[src/rtl/tx_byte_feeder.sv]
`timescale 1ns/1ps
`default_nettype none
// ============================================================================
//  Module   : tx_byte_feeder
//  Purpose  : Upstream stage of the UART TX control block. Buffers host bytes
//             in a small FIFO and, on a frame request, hands exactly Frame_Len
//             bytes to the TX control one at a time via the
//             Send_Sig / TX_Data / TX_Done_Sig handshake.
//  Ports    : CLK, RSTn (async, active low)
//             Wr_En/Wr_Data            - FIFO write side
//             Fifo_Full/Empty/Count    - FIFO status (registered count)
//             Overflow                 - pulse: write dropped on full FIFO
//             Frame_Start/Frame_Len    - frame request and byte count
//             Send_Sig/TX_Data         - byte hand-off to TX control
//             TX_Done_Sig              - TX control status (1 = idle/done)
//             readyFlag_TX/Busy        - frame active / FSM not idle
//             Underrun                 - frame waiting on an empty FIFO
//             Frame_Done/Err           - pulses: normal end / ack timeout
//  Revision : 1.0 - initial release
// ============================================================================
module tx_byte_feeder #(
  parameter int DEPTH       = 16,
  parameter int ADDR_W      = 4,
  parameter int ACK_TIMEOUT = 1024
) (
  input  logic              CLK,
  input  logic              RSTn,
  input  logic              Wr_En,
  input  logic [7:0]        Wr_Data,
  output logic              Fifo_Full,
  output logic              Fifo_Empty,
  output logic [ADDR_W:0]   Fifo_Count,
  output logic              Overflow,
  input  logic              Frame_Start,
  input  logic [15:0]       Frame_Len,
  output logic              Send_Sig,
  output logic [7:0]        TX_Data,
  input  logic              TX_Done_Sig,
  output logic              readyFlag_TX,
  output logic              Busy,
  output logic              Underrun,
  output logic              Frame_Done,
  output logic              Err
);

  localparam int                c_TO_W     = (ACK_TIMEOUT > 1) ? $clog2(ACK_TIMEOUT) : 1;
  localparam logic [c_TO_W-1:0] c_TO_LAST  = c_TO_W'(ACK_TIMEOUT - 1);
  localparam logic [c_TO_W-1:0] c_TO_ONE   = c_TO_W'(1);
  localparam logic [ADDR_W:0]   c_FULL_CNT = (ADDR_W + 1)'(DEPTH);
  localparam logic [ADDR_W:0]   c_CNT_ONE  = (ADDR_W + 1)'(1);
  localparam logic [ADDR_W-1:0] c_PTR_ONE  = ADDR_W'(1);

  typedef enum logic [2:0] {
    S_IDLE      = 3'd0,
    S_LOAD      = 3'd1,
    S_SEND      = 3'd2,
    S_WAIT_ACK  = 3'd3,
    S_WAIT_DONE = 3'd4
  } state_t;

  state_t              r_state, w_next;

  logic [7:0]          r_mem [DEPTH];
  logic [ADDR_W-1:0]   r_wptr, r_rptr;
  logic [ADDR_W:0]     r_count;
  logic                r_overflow, r_ready, r_frame_done, r_err;
  logic [7:0]          r_tx_data;
  logic [15:0]         r_remain;
  logic [c_TO_W-1:0]   r_to_cnt;

  logic w_full, w_empty, w_wr, w_pop;
  logic w_accept, w_byte_done, w_last, w_timeout;

  // Flags come from the registered count, so a write in the same cycle as a
  // pop at full is still refused.
  assign w_full  = (r_count == c_FULL_CNT);
  assign w_empty = (r_count == '0);
  assign w_wr    = Wr_En && !w_full;

  // --------------------------------------------------------------------------
  // FSM: state register
  // --------------------------------------------------------------------------
  always_ff @(posedge CLK or negedge RSTn) begin
    if (!RSTn) r_state <= S_IDLE;
    else       r_state <= w_next;
  end

  // --------------------------------------------------------------------------
  // FSM: next state and strobes
  // --------------------------------------------------------------------------
  always_comb begin
    w_next      = r_state;
    w_pop       = 1'b0;
    w_accept    = 1'b0;
    w_byte_done = 1'b0;
    w_last      = 1'b0;
    w_timeout   = 1'b0;
    case (r_state)
      S_IDLE: begin
        if (Frame_Start && (Frame_Len != 16'd0)) begin
          w_accept = 1'b1;
          w_next   = S_LOAD;
        end
      end
      S_LOAD: begin
        if (!w_empty) begin
          w_pop  = 1'b1;
          w_next = S_SEND;
        end
      end
      S_SEND: w_next = S_WAIT_ACK;
      S_WAIT_ACK: begin
        if (!TX_Done_Sig) begin
          w_next = S_WAIT_DONE;
        end else if (r_to_cnt == c_TO_LAST) begin
          w_timeout = 1'b1;
          w_next    = S_IDLE;
        end
      end
      S_WAIT_DONE: begin
        if (TX_Done_Sig) begin
          w_byte_done = 1'b1;
          if (r_remain == 16'd1) begin
            w_last = 1'b1;
            w_next = S_IDLE;
          end else begin
            w_next = S_LOAD;
          end
        end
      end
      default: w_next = S_IDLE;
    endcase
  end

  // --------------------------------------------------------------------------
  // FIFO storage (contents need no reset: pointers define validity)
  // --------------------------------------------------------------------------
  always_ff @(posedge CLK) begin
    if (w_wr) r_mem[r_wptr] <= Wr_Data;
  end

  always_ff @(posedge CLK or negedge RSTn) begin
    if (!RSTn) begin
      r_wptr     <= '0;
      r_rptr     <= '0;
      r_count    <= '0;
      r_overflow <= 1'b0;
    end else begin
      r_overflow <= Wr_En && w_full;
      if (w_wr)  r_wptr <= r_wptr + c_PTR_ONE;
      if (w_pop) r_rptr <= r_rptr + c_PTR_ONE;
      case ({w_wr, w_pop})
        2'b10:   r_count <= r_count + c_CNT_ONE;
        2'b01:   r_count <= r_count - c_CNT_ONE;
        default: r_count <= r_count;
      endcase
    end
  end

  // --------------------------------------------------------------------------
  // Frame datapath: byte register, remaining count, ack timeout, pulses
  // --------------------------------------------------------------------------
  always_ff @(posedge CLK or negedge RSTn) begin
    if (!RSTn) begin
      r_tx_data    <= 8'h00;
      r_remain     <= 16'd0;
      r_to_cnt     <= '0;
      r_ready      <= 1'b0;
      r_frame_done <= 1'b0;
      r_err        <= 1'b0;
    end else begin
      r_frame_done <= w_last;
      r_err        <= w_timeout;

      // TX_Data only moves on a pop, which only happens while TX control
      // reports idle, so it is stable for the whole transmit.
      if (w_pop) r_tx_data <= r_mem[r_rptr];

      if (w_accept)         r_remain <= Frame_Len;
      else if (w_byte_done) r_remain <= r_remain - 16'd1;

      if (r_state == S_SEND)          r_to_cnt <= '0;
      else if (r_state == S_WAIT_ACK) r_to_cnt <= r_to_cnt + c_TO_ONE;

      if (w_accept)               r_ready <= 1'b1;
      else if (w_last || w_timeout) r_ready <= 1'b0;
    end
  end

  assign Fifo_Full    = w_full;
  assign Fifo_Empty   = w_empty;
  assign Fifo_Count   = r_count;
  assign Overflow     = r_overflow;
  assign Send_Sig     = (r_state == S_SEND);
  assign TX_Data      = r_tx_data;
  assign readyFlag_TX = r_ready;
  assign Busy         = (r_state != S_IDLE);
  assign Underrun     = (r_state == S_LOAD) && w_empty;
  assign Frame_Done   = r_frame_done;
  assign Err          = r_err;

endmodule
`default_nettype wire
[config.mk]
export PLATFORM = ihp-sg13g2
export DESIGN_NAME = tx_byte_feeder
export DESIGN_NICKNAME = d
export VERILOG_FILES = /design/src/rtl/tx_byte_feeder.sv
export SDC_FILE = /design/constraint.sdc
export NUM_CORES = 1
export LEC_CHECK = 0
export BUFFER_PORTS_ARGS = -buffer_cell sg13g2_buf_2
export CORE_UTILIZATION = 50
export DETAILED_ROUTE_END_ITERATION = 6
export PLACE_DENSITY = 0.7
export SLEW_MARGIN = 10
export SYNTH_ARGS = -nofsm -noshare
export SYNTH_HDL_FRONTEND = slang
export SYNTH_SLANG_ARGS = --single-unit
[constraint.sdc]
create_clock -name CLK -period 1.35 [get_ports CLK]
set_input_delay 0.0675 -clock CLK [delete_from_list [all_inputs] [get_ports CLK]]
set_output_delay 0.0675 -clock CLK [all_outputs]
set_load 0.1 [all_outputs]
# Word level (Yosys, flattened, before mapping)
# Memories as Yosys holds them, arrays and structs flattened. A register that Yosys moved wholly into a read port is not among the register bits.
# Cells that the tools add are included.
# totals
ff_bits	46
word_cells	74
ramBits	128
n_memories	1
inputBits	29
# mem_list
name	depth	word_bits	read_ports	rd_ports_with_merged_regs	wr	line_no	rtl
r_mem	16	8	1	1	1	63	logic [7:0] r_mem [DEPTH];
# op_classes
mux	28
eq_ne	13
addsub	6
reduce_logical	16
# op_table
cell	n
two-way mux 16 bit	2
two-way mux 10 bit	2
two-way mux 1 bit	17
equality test 16 x 1 -> 1 bit (second input constant)	1
nonzero test 16 bit	1
subtractor 16 x 1 -> 16 bit (second input constant)	1
two-way mux 3 bit	5
case mux 3 bit (5 select lines)	1
adder 10 x 1 -> 10 bit (second input constant)	1
equality test 10 bit (second input constant)	1
case mux 5 bit (2 select lines)	1
adder 4 x 1 -> 4 bit (second input constant)	2
nonzero test 2 bit	4
equality test 3 x 2 -> 1 bit (second input constant)	2
!= test 2 bit (second input constant)	3
adder 5 x 1 -> 5 bit (second input constant)	1
equality test 5 bit (second input constant)	1
zero test 5 bit	1
subtractor 5 x 1 -> 5 bit (second input constant)	1
logical AND 1 bit	4
AND reduction 4 bit	1
equality test 3 x 1 -> 1 bit (second input constant)	1
equality test 3 bit (second input constant)	1
zero test 3 bit	1
6 further kinds	7

# Depth between registers and ports, before layout
# Gate-level depths: netlist of the first run.
# logic_depth
word_depth	7
depth_mapped	7

# Worst setup path after synthesis of the first run
# OpenSTA, ideal clock, no wires.
# synth_timing
kind	reg2reg
start	register r_count[1] (netlist: Fifo_Count[1])
end	register r_state[0]
t_arrival_ps	1667
n_path_buf	0
stages_incl_launch_ff	6
period_less_slack_ps	1798
setup_ps	131
t_required_ps	1219
path_slack_ps	-448
cell_sequence	dfrbpq_1 > nor4_2 > nand2b_2 > nor2_1 > nor2b_1 > a22oi_1
# synth_via
elab_chain_cells	3
# synth_rtl
element	line_no	rtl
start: declaration	65	logic [ADDR_W:0] r_count;
start signal: assignment	153	2'b10: r_count <= r_count + c_CNT_ONE;
start signal: assignment	154	2'b01: r_count <= r_count - c_CNT_ONE;
start signal: assignment	155	default: r_count <= r_count;
zero test 5 bit	77	assign w_empty = (r_count == '0);
!= test 2 bit (no source line)	-	
AND reduction 4 bit (no source line)	-	
end signal: assignment	85	else r_state <= w_next;
end: declaration	61	state_t r_state, w_next;
# Every way passes these cells.
# A chain may end at the register's enable or synchronous reset.

# Worst setup path after layout of the first run
# layout_timing
start	register r_count[0] (netlist: Fifo_Count[0])
end	memory r_mem[14][3]
# layout_via
elab_chain_cells	5
# layout_rtl
element	line_no	rtl
equality test 5 bit	76	assign w_full = (r_count == c_FULL_CNT);
zero test 1 bit	78	assign w_wr = Wr_En && !w_full;
logical AND 1 bit	78	
two-way mux 1 bit	139	if (w_wr) r_mem[r_wptr] <= Wr_Data;
two-way mux 1 bit (not written as such)	139	
end: declaration	63	
# Every way passes these cells.

==> results.md, run 1 <==
* Clk buf depth at 3
* CP Cell Sequence: nor4_2 -> buf_2 -> a21o_2 -> nor3_2 -> and3_1 -> buf_1 -> mux2_1
* Ant diodes at 0
* Reg2reg end: r_mem[14][3]$_DFFE_PP_
* DR vias/cell at 6.161
* Num CTS Buffers at approximately 50
* H-tree levels at 5
* Status: finished, violations left
* IR drop worst, VDD at ~16000 uV
* CTS tree: done
* Metal2 WL at 15010 um
* Critical Path End Type: flip-flop
* Commonest cells in the netlist: 182 x dfrbpq_1, 139 x mux2_1, 38 x mux4_1
* Largest net degree at the start of global routing at 17
* Register bit total from synthesis at between 150 and 200
* Failing checks: fanout limit
* Fin nets at 979
* Die Height at about 210 um
* Net Sw Frac at 24.62%
* Register clock-pin slew on the reported worst setup and hold paths at roughly 0.03 ns
* Minimum clock period at ~1.3 ns
* Psw at approximately 0.0058 W
* Avg WL per Cell at 29.87 um
* N_taps at 0
* HPWL after detailed placement at about 20000 um
* Top cell type's share of synthesized area at 56.01%
* Post-route cell area at 0.01957 mm^2
* Metal4 Routed Length at 949 um
* Initial Util at approximately 50%
* P per Cell Area at around 1200 mW/mm^2
* Die area at approximately 0.046 mm^2
* Final TNS setup at 0 ns
* Area leader, netlist: dfrbpq_1
* Row cnt at 46
* Slew Viols, Final at 0
* Root Buffer: buf_8
* Final Skew at 0.004011 ns
* Critical Path Max Stage Delay at about 0.23 ns
* Final hold vios at 0
* Final setup vio count at 0
* Grt ovf at 0
* Critical Path AT at 1.54 ns
* Metal3 wire len at roughly 13000 um
* Most common cell in the netlist: dfrbpq_1
* First-pass GRT wire length at between 40000 and 50000 um
* Sequential element share of the synthesized area at 56.01%
* Layout cell share with drive strength beyond 1 at about 17%
* Area contributors post-synth: dfrbpq_1 56%, mux2_1 16%, mux4_1 9.1%
* Hold Path Origin: TX_Done_Sig
* R2R depth at 7
* Worst slew margin at approximately nine tenths
* FMAX at 773.5 MHz
* Area delta synth->final at 22.91%
* Crit path kind: reg -> reg
* LEAKAGE at between 800 and 900 nW
* Crit-path slowest cell: dfrbpq_2
* Final period utilization at approximately 96%
* Clk sink count at 182
* Io pins at about 50
* Clk network pwr share at 22.4%
* WHS at around 0.2 ns
* Worst flop-to-flop path startpoint: Fifo_Count[0]$_DFFE_PN0P_
* Port Buffer Count at 50
* RD Place Congestion at approximately 0.46
* Die X-Extent at between 200 and 250 um
* Worst Path Max Fanout at 6
* Worst skew pair latency at about 0.37 ns
* Mapped Cells at around 670
* HP Class: in -> reg
* Count of cell types in the netlist at 38
* Hold depth at 3
* Detailed-route via count at about 5900
* Worst EP required at between 1.5 and 2 ns
* Vias in the first global route at 6265
* Avg Cell Area, Syn at roughly 24 um^2
* WL final at ~29000 um
* Max-fanout violation count at 1
* Post-synthesis cell area at 0.01592 mm^2
* Setup slack, reg-to-reg at 0.06 ns
* Power share of the combinational group at around 27%
* Ys flop type: dfrbpq_1
* Total GRT Usage at roughly 8.5%
* Kind of cell adding the most delay to the critical path: simple AND/OR/NAND/NOR gates
* Hold endpoint: r_state[2]$_DFFE_PN0P_
* Yosys warning count at 1
* Worst setup SP type: flip-flop
* Max-cap violations at 0
* Power Internal at about 0.018 W
* Initial antenna violation count at 0
* Iter 0 DRT Violations at around 290
* Core region area at 0.03096 mm^2
* DRC Markers at 0
* Drt pass-1 iters at 5
* Antenna Nets Post-Route at 0
* Placed inst area at between 0.015 and 0.02 mm^2
* Slew at the pin with the worst max-slew slack at roughly 0.30 ns
* Crit path buf inv count at 2
* Share of power burned in registers at approximately 50%
power groups by stage:
stage / Sequential [W] / Clock, W / Combinational [W]
2_1_floorplan: 0.0119 / 0 / 0.00472
3_3_place_gp: 0.0117 / 0 / 0.00612
3_5_place_dp: 0.0118 / 0 / 0.00625
4_1_cts: 0.0118 / 0.00530 / 0.00636
5_1_grt: 0.0120 / 0.00554 / 0.00687
6_report: 0.0118 / 0.00526 / 0.00642
cell type report:
class / count / area, um^2
inverter: 20 / 114.3
timing repair buffer: 169 / 1814
sequential: 182 / 8927
fill: 1412 / 11400
multi-input combinational: 400 / 6216
clock buffer: 50 / 1511
tie: 128 / 929.0
clock inverter: 10 / 54.43
layout by cell type (no fill, tap or decap), types with 8 or more instances in the layout:
master / count
buf_4: 14
mux2_1: 139
o21ai_1: 22
dlygate4sd3_1: 28
nor2_1: 19
buf_2: 65
inv_1: 29
xnor2_1: 14
a21oi_1: 8
buf_1: 56
mux4_1: 38
nand2_1: 36
nand2b_1: 8
nand3_1: 25
buf_8: 40
tiehi: 128
nor3_1: 11
dfrbpq_1: 176
nor4_1: 12
buf_16: 16
a22oi_1: 9
cell families after synthesis:
family / count (synthesis) / share of synthesized area (%)
other cells: 1 / 0.04559
mux: 177 / 24.94
xor+xnor: 18 / 1.641
simple gates: 156 / 9.152
compound gates: 49 / 3.155
flops: 182 / 56.01
buf+inv: 86 / 5.061
per-stage QoR:
stage	std cells	utilization [%]	worst slack (ns)	total power (W)
6_report	959	63.19	0.05712	0.02343
5_1_grt	959	63.19	-0.007535	0.02436
4_1_cts	952	62.68	0.005406	0.02342
3_3_place_gp	864	56.09	0.07142	0.01783
2_1_floorplan	796	-	-0.01641	0.01663
3_5_place_dp	864	56.09	0.02392	0.01807
routing by layer:
layer	vias to the layer above	part of all wire, %	global-route usage, %
Metal5	-	0	0
Metal4	0	3.3	0.1648
Metal3	148	44	13.47
Metal2	2731	52	21.09
Metal1	3029	-	-
repair_timing:
| action | 4_1_cts | 5_1_grt |
|---|---|---|
| endpoints found under the setup margin | 4 | 65 |
| pin swaps | 2 | 4 |
| hold buffers | 28 | 0 |
| endpoints found under the hold margin | 53 | 0 |
| resized for setup | 3 | 17 |
| setup buffers | 0 | 7 |
registers in the layout, summed over array words and instances, names as in the netlist:
| signal | count |
|---|---|
| r_mem | 128 |
| r_remain | 16 |
| r_to_cnt | 10 |
| TX_Data | 8 |
| Fifo_Count | 5 |
| r_rptr | 4 |
| r_wptr | 4 |
| r_state | 3 |
| Err | 1 |
| Frame_Done | 1 |
| Overflow | 1 |
| readyFlag_TX | 1 |
tightest hold or removal path: cells and delay by family:
| family | cells | cell delay, ns |
|---|---|---|
| compound gates | 1 | 0.03 |
| buf+inv | 2 | 0.43 |
how the worst max path moves through the flow:
| stage | startpoint | to | slack [ns] | cells past startpoint |
|---|---|---|---|---|
| after floorplan | Fifo_Count[2]$_DFFE_PN0P_ | r_state[0]$_DFFE_PN0P_ | -0.02 | 5 |
| after global placement | Fifo_Count[3]$_DFFE_PN0P_ | r_mem[11][6]$_DFFE_PP_ | 0.07 | 6 |
| after detailed placement | Fifo_Count[2]$_DFFE_PN0P_ | r_mem[7][1]$_DFFE_PP_ | 0.02 | 7 |
| after CTS | Fifo_Count[2]$_DFFE_PN0P_ | Fifo_Empty | 0.005 | 4 |
| after global routing | Fifo_Count[0]$_DFFE_PN0P_ | r_mem[12][7]$_DFFE_PP_ | -0.008 | 7 |
| final | Fifo_Count[0]$_DFFE_PN0P_ | r_mem[14][3]$_DFFE_PP_ | 0.06 | 7 |
No activity file was read; power rests on OpenSTA's default activity.
==> run 2, diff against run 1 <==
- clock period: 1.35 -> 1.2 ns (I/O delays scaled with it)
==> results.md, run 2 (synthesized netlist as in run 1, its figures left out) <==
* Status: finished, violations left
* Failing checks: fanout limit, setup timing
* N_taps at 0 (unchanged)
* Die area at 0.04555 mm^2 (unchanged)
* Fillers at 1299 (-8.0%)
* Final setup vio count at 83 (+83)
* Final period utilization at 107.0% (+11 points)
* Worst EP required at 1.45 ns (-0.15 ns)
* Sequential cell area at 0.008925 mm^2 (about the same)
* Minimum clock period at 1.285 ns (-0.008342 ns)
* Critical Path End Type: flip-flop
* Die X-Extent at 213.4 um (unchanged)
* Port Buffer Count at 50 (unchanged)
* Metal3 wire len at 13290 um (+4.8%)
* Detailed-route via count at 6121 (+3.6%)
* Crit path kind: reg -> reg
* First-pass GRT wire length at 46390 um (+5.2%)
* Worst flop-to-flop path startpoint: Fifo_Count[1]$_DFFE_PN0P_
* Max-fanout violation count at 1 (unchanged)
* Most frequent cells in the layout: 177 x dfrbpq_1, 139 x mux2_1, 128 x tiehi, 81 x buf_1, 71 x buf_8
* Most common cell after layout, fill and taps aside: dfrbpq_1
* Hold depth at 3 (unchanged)
* Io pins at 51 (unchanged)
* Kind of cell adding the most delay to the critical path: simple AND/OR/NAND/NOR gates
* Multi-input combinational cell area at 0.006359 mm^2 (+2.3%)
* Largest net degree at the start of global routing at 17 (unchanged)
* P per Cell Area at 1321 mW/mm^2 (+10%)
* Max reg flops at 128 (unchanged)
* Power share of the combinational group at 30.5% (+3.1 points)
* Fin nets at 1032 (+5.4%)
* WL final at 30480 um (+6.4%)
* Max-cap violations at 0 (unchanged)
* Metal4 Routed Length at 922 um (-2.8%)
* Worst slew margin at 87.95% (-0.15 points)
* Initial Util at 51.41% (unchanged)
* Layout cell share with drive strength beyond 1 at 20.77% (+4.1 points)
* Clk buf depth at 3 (unchanged)
* Final setup margin at -0.08454 ns (-0.1417 ns)
* DR vias/cell at 6.054 (-1.7%)
* CTS tree: done
* Grt ovf at 0 (unchanged)
* HPWL after detailed placement at 21280 um (+4.8%)
* Critical Path Max Stage Delay at 0.23 ns (about the same)
* Hold endpoint: r_mem[0][7]$_DFFE_PP_
* Ant diodes at 0 (unchanged)
* Worst skew pair latency at 0.38 ns (about the same)
* Register clock-pin slew on the reported worst setup and hold paths at 0.03 ns (about the same)
* Core region area at 0.03096 mm^2 (unchanged)
* Slew at the pin with the worst max-slew slack at 0.3022 ns (+0.003872 ns)
* Power Internal at 0.02053 W (+16%)
* Metal2 WL at 16270 um (+8.3%)
* Most used cell, CP: buf_8
* Slew Viols, Final at 0 (unchanged)
* CP Cell Sequence: nor4_2 -> buf_1 -> a21o_2 -> buf_8 -> nor3_2 -> and3_2 -> buf_8 -> mux2_1
* IR drop worst, VDD at 19530 uV (+19%)
* RD Place Congestion at 0.4587 (-0.37%)
* Final hold vios at 0 (unchanged)
* DRC Markers at 0 (unchanged)
* Top reg by flops: r_mem
* Die Height at 213.4 um (unchanged)
* Avg WL per Cell at 30.15 um (+0.92%)
* HP Class: in -> reg
* Final TNS setup at -3.206 ns (-3.206 ns)
* LEAKAGE at 838.1 nW (-3.8%)
* Area delta synth->final at 29.77%
* H-tree levels at 5 (unchanged)
* Hold Path Origin: Wr_Data[7]
* Worst Path Max Fanout at 5 (-1)
* Vias in the first global route at 6474 (+3.3%)
* Critical Path AT at 1.54 ns (about the same)
* Net Sw Frac at 24.76% (+0.14 points)
* Setup slack, reg-to-reg at -0.08 ns (-0.14 ns)
* Regs by FF count: r_mem x128, r_remain x16, r_to_cnt x10
* Crit path buf inv count at 3 (+1)
* Reg2reg end: r_mem[14][7]$_DFFE_PP_
* Clk sink count at 182 (unchanged)
* Drt pass-1 iters at 4 (-1)
* Num CTS Buffers at 49 (unchanged)
* Psw at 0.006756 W (+17%)
* Root Buffer: buf_8
* Antenna Nets Post-Route at 0 (unchanged)
* Initial antenna violation count at 0 (unchanged)
* Worst setup SP type: flip-flop
* Final Skew at 0.009545 ns (+0.005534 ns)
* Crit-path slowest cell: and3_2
* R2R depth at 8 (+1)
* Share of power burned in registers at 47.9% (-2.3 points)
* WHS at 0.06459 ns (-0.1340 ns)
* Iter 0 DRT Violations at 242 (-16%)
* RSZ-0062 raised after global routing: true
* FMAX at 778.5 MHz (+0.65%)
* Row cnt at 46 (unchanged)
* Total GRT Usage at 8.937% (+0.45 points)
* Clk network pwr share at 21.6% (-0.8 points)
==> run 2: cell count changes in the layout (fill, tap and decap cells not counted), moves of 5 or more <==
cell,delta
buf_8,+31
buf_1,+25
nand2_1,-9
nand2_2,+9
nor4_1,-7
nor4_2,+7
buf_4,-5
==> run 2: power groups by stage <==
stage	logic [W]	registers (W)	clock network, W
detailed placement	0.00773	0.0131	0
floorplan	0.00543	0.0134	0
finish	0.00832	0.0131	0.00589
global placement	0.00757	0.0130	0
CTS	0.00805	0.0131	0.00593
global route	0.00884	0.0133	0.00622
==> run 2: through the flow <==
step / worst slack (ns) / total power (W) / std cells / instance area, um^2 / util, %
after floorplan: -0.1533 / 0.01884 / 796 / 17080 / -
after global placement: -0.09122 / 0.02058 / 893 / 17940 / 57.94
after detailed placement: -0.1508 / 0.02085 / 893 / 17940 / 57.94
after CTS: -0.1043 / 0.02705 / 996 / 20290 / 65.54
after global routing: -0.1822 / 0.02834 / 1011 / 20660 / 66.72
final: -0.08454 / 0.02729 / 1011 / 20660 / 66.72
==> run 2: final cells by class <==
class	count	share of cell area [%]
multi-input cells	400	30.78
clock buffers	49	7.281
repair buffers	222	13.42
inverters	20	0.5533
flip-flops and latches	182	43.20
tie cells	128	4.497
clock inverters	10	0.2635
==> run 2: timing repair <==
action | 4_1_cts | 5_1_grt
endpoints found under the hold margin | 51 | 0
gates resized for setup | 30 | 32
hold buffers | 27 | 0
setup buffers | 17 | 16
endpoints found under the setup margin | 71 | 154
pin swaps | 9 | 15
==> run 2: how the worst max path moves through the flow <==
stage / cells after the start / startpoint / end
after CTS: 6 / Fifo_Count[0]$_DFFE_PN0P_ / Underrun
after global routing: 6 / Fifo_Count[2]$_DFFE_PN0P_ / Underrun
after floorplan: 5 / Fifo_Count[0]$_DFFE_PN0P_ / r_state[0]$_DFFE_PN0P_
after detailed placement: 7 / Fifo_Count[1]$_DFFE_PN0P_ / r_mem[7][5]$_DFFE_PP_
after global placement: 7 / Fifo_Count[1]$_DFFE_PN0P_ / r_mem[7][6]$_DFFE_PP_
final: 8 / Fifo_Count[1]$_DFFE_PN0P_ / r_mem[14][7]$_DFFE_PP_
==> run 2: per-layer routing <==
metal	share of wire, %	global-route usage, %	vias up
Metal5	0	0	-
Metal4	3.0	0.1648	0
Metal3	44	14.08	134
Metal2	53	22.35	2840
Metal1	-	-	3147
==> run 2: tightest hold or removal path: stages <==
cell    delay (ns)
buf_2         0.06
buf_1         0.14
mux2_1        0.14
==> run 3, diff against run 2 <==
- CORE_UTILIZATION: 50 -> 60
- PLACE_DENSITY: 0.7 -> 0.82
==> results.md, run 3 (synthesized netlist as in run 1, its figures left out) <==
* Status: finished, violations left
* Failing checks: fanout limit, setup timing
* Worst flop-to-flop path startpoint: Fifo_Count[1]$_DFFE_PN0P_
* Utilization after layout at 80.38% (+14 points)
* Die Height at 197.9 um (-7.3%)
* Vias in the first global route at 6616 (+2.2%)
* Final setup margin at -0.09108 ns (-0.006543 ns)
* Slew Viols, Final at 0 (unchanged)
* Antenna Nets Post-Route at 0 (unchanged)
* Initial Util at 61.81% (+10 points)
* Minimum clock period at 1.291 ns (+0.006543 ns)
* Initial antenna violation count at 0 (unchanged)
* Metal2 Use GR at 29.45% (+7.1 points)
* N_taps at 0 (unchanged)
* Row cnt at 42 (-8.7%)
* Critical Path End Type: flip-flop
* Root Buffer: buf_8
* Hold Path Origin: TX_Done_Sig
* Max reg flops at 128 (unchanged)
* HP Class: in -> reg
* DRC Markers at 0 (unchanged)
* IR drop worst, VDD at 15080 uV (-23%)
* Clk buf depth at 3 (unchanged)
* Avg WL per Cell at 36.42 um (+21%)
* Detailed-route via count at 6779 (+11%)
* Crit-path slowest cell: nand3_1
* Core region area at 0.02576 mm^2 (-17%)
* Most frequent cells in the layout: 174 x dfrbpq_1, 139 x mux2_1, 128 x tiehi, 78 x buf_1, 72 x buf_8
* P per Cell Area at 1347 mW/mm^2 (+2.0%)
* Register clock-pin slew on the reported worst setup and hold paths at 0.04 ns (about the same)
* Worst slew margin at 84.79% (-3.2 points)
* Fillers at 825 (-36%)
* Top reg by flops: r_mem
* FMAX at 774.5 MHz (-0.51%)
* Final period utilization at 107.6% (+0.55 points)
* Crit path kind: reg -> reg
* Ant diodes at 0 (unchanged)
* Worst Path Max Fanout at 8 (+3)
* Clk network pwr share at 21.5% (about the same)
* Io pins at 51 (unchanged)
* Clk sink count at 182 (unchanged)
* Most used cell, CP: buf_1
* Final Skew at 0.01163 ns (+0.002082 ns)
* Gr busiest metal: Metal2
* Worst EP required at 1.45 ns (about the same)
* Final hold vios at 0 (unchanged)
* Placed inst area at 0.01784 mm^2 (-0.55%)
* Dpl ws at -0.1233 ns (+0.02750 ns)
* RSZ-0062 raised after global routing: true
* Critical Path AT at 1.54 ns (about the same)
* Metal3 Resource Use GR at 16.00% (+1.9 points)
* Slew at the pin with the worst max-slew slack at 0.3814 ns (+0.07927 ns)
* CP Cell Sequence: nor4_2 -> buf_1 -> a21oi_2 -> nand3_1 -> buf_1 -> nor2b_2 -> buf_8 -> mux2_1
* LEAKAGE at 521.2 nW (-38%)
* H-tree levels at 5 (unchanged)
* Final TNS setup at -3.283 ns (-0.07701 ns)
* Worst setup startpoint: Fifo_Count[1]$_DFFE_PN0P_
* Final setup vio count at 86 (+3.6%)
* Post-route cell area at 0.02070 mm^2 (+0.22%)
* HPWL after detailed placement at 21230 um (-0.21%)
* Die X-Extent at 197.9 um (-7.3%)
* WL final at 36860 um (+21%)
* Fin nets at 1033 (+0.097%)
* CTS tree: done
* Regs by FF count: r_mem x128, r_remain x16, r_to_cnt x10
* Most common cell after layout, fill and taps aside: dfrbpq_1
* DR vias/cell at 6.699 (+11%)
* Layout cell share with drive strength beyond 1 at 21.64% (+0.87 points)
* Worst setup SP type: flip-flop
* Max-cap violations at 0 (unchanged)
* Worst skew pair latency at 0.38 ns (about the same)
* Net Sw Frac at 26.52% (+1.8 points)
* Critical Path Max Stage Delay at 0.22 ns (about the same)
* RD Place Congestion at 0.4626 (+0.85%)
* First-pass GRT wire length at 49270 um (+6.2%)
* Power share of the combinational group at 30.7% (+0.2 points)
* Drt pass-1 iters at 5 (+1)
* Area delta synth->final at 30.05%
* Die area at 0.03916 mm^2 (-14%)
* Num CTS Buffers at 49 (unchanged)
* Port Buffer Count at 50 (unchanged)
* Setup slack, reg-to-reg at -0.09 ns (about the same)
* Iter 0 DRT Violations at 508 (+110%)
* Largest net degree at the start of global routing at 17 (unchanged)
* Power Internal at 0.02049 W (-0.19%)
* Metal4 usage at 0.6558% (+0.49 points)
* Psw at 0.007397 W (+9.5%)
* Share of power burned in registers at 47.8% (about the same)
* Total GRT Usage at 11.15% (+2.2 points)
* Max-fanout violation count at 1 (unchanged)
* Grt ovf at 0 (unchanged)
-- run 3: changes by cell type in the layout (fill, tap and decap cells not counted), sizes merged --
cell | before | now
dlygate4sd3 | 27 | 28
-- run 3: worst max-delay path: cells and delay by family, from the launching register on --
family | cells | cell delay (ns)
AO/OA/AOI/OAI | 1 | 0.09
buffers and inverters | 3 | 0.35
flip-flops | 1 | 0.19
multiplexers | 1 | 0.19
AND/OR/NAND/NOR | 3 | 0.35
-- run 3: timing repair --
item | 4_1_cts | 5_1_grt
endpoints found under the setup margin | 122 | 151
hold endpoints to repair | 43 | 0
setup buffers | 21 | 13
gates resized for setup | 32 | 55
pin swaps | 9 | 16
hold buffers | 28 | 0
-- run 3: worst paths after layout --
kind / endpoint / cells past startpoint
setup reg to reg: r_mem[3][6]$_DFFE_PP_ / 8
hold / removal: r_state[2]$_DFFE_PN0P_ / 3
hold reg to reg: readyFlag_TX$_DFFE_PN0P_ / 2
max in group asynchronous: r_to_cnt[1]$_DFFE_PN0P_ / 4
min in group asynchronous: r_wptr[2]$_DFFE_PN0P_ / 2
setup / recovery: r_mem[3][6]$_DFFE_PP_ / 8
-- run 3: area by class of cell --
type | count | area [um^2] | share of cell area, %
clock buffers | 49 | 1504 | 7.265
flip-flops and latches | 182 | 8930 | 43.13
tie cells | 128 | 929.0 | 4.487
clock inverters | 10 | 54.43 | 0.2629
multi-input cells | 400 | 6358 | 30.71
inverters | 20 | 114.3 | 0.5521
repair buffers | 223 | 2814 | 13.59
-- run 3: through the flow --
step           cells  hold slack, ns  total power, W
2_1_floorplan    796          0.1127         0.01884
3_3_place_gp     895          0.2084         0.02035
3_5_place_dp     895          0.2076         0.02070
4_1_cts         1003          0.1867         0.02700
5_1_grt         1012          0.2000         0.02879
6_report        1012          0.2222         0.02789
-- run 3: routing by layer --
layer   wire length [um]  part of all wire [%]
Metal5                42                  0.11
Metal4              3372                   9.1
Metal3             14010                    38
Metal2             19430                    53
-- run 3: power by group through the flow --
stage	Combinational, W	Sequential (W)	Clock (W)
floorplan	0.00543	0.0134	0
global placement	0.00733	0.0130	0
detailed placement	0.00754	0.0132	0
CTS	0.00794	0.0131	0.00593
global route	0.00901	0.0135	0.00629
finish	0.00856	0.0133	0.00601
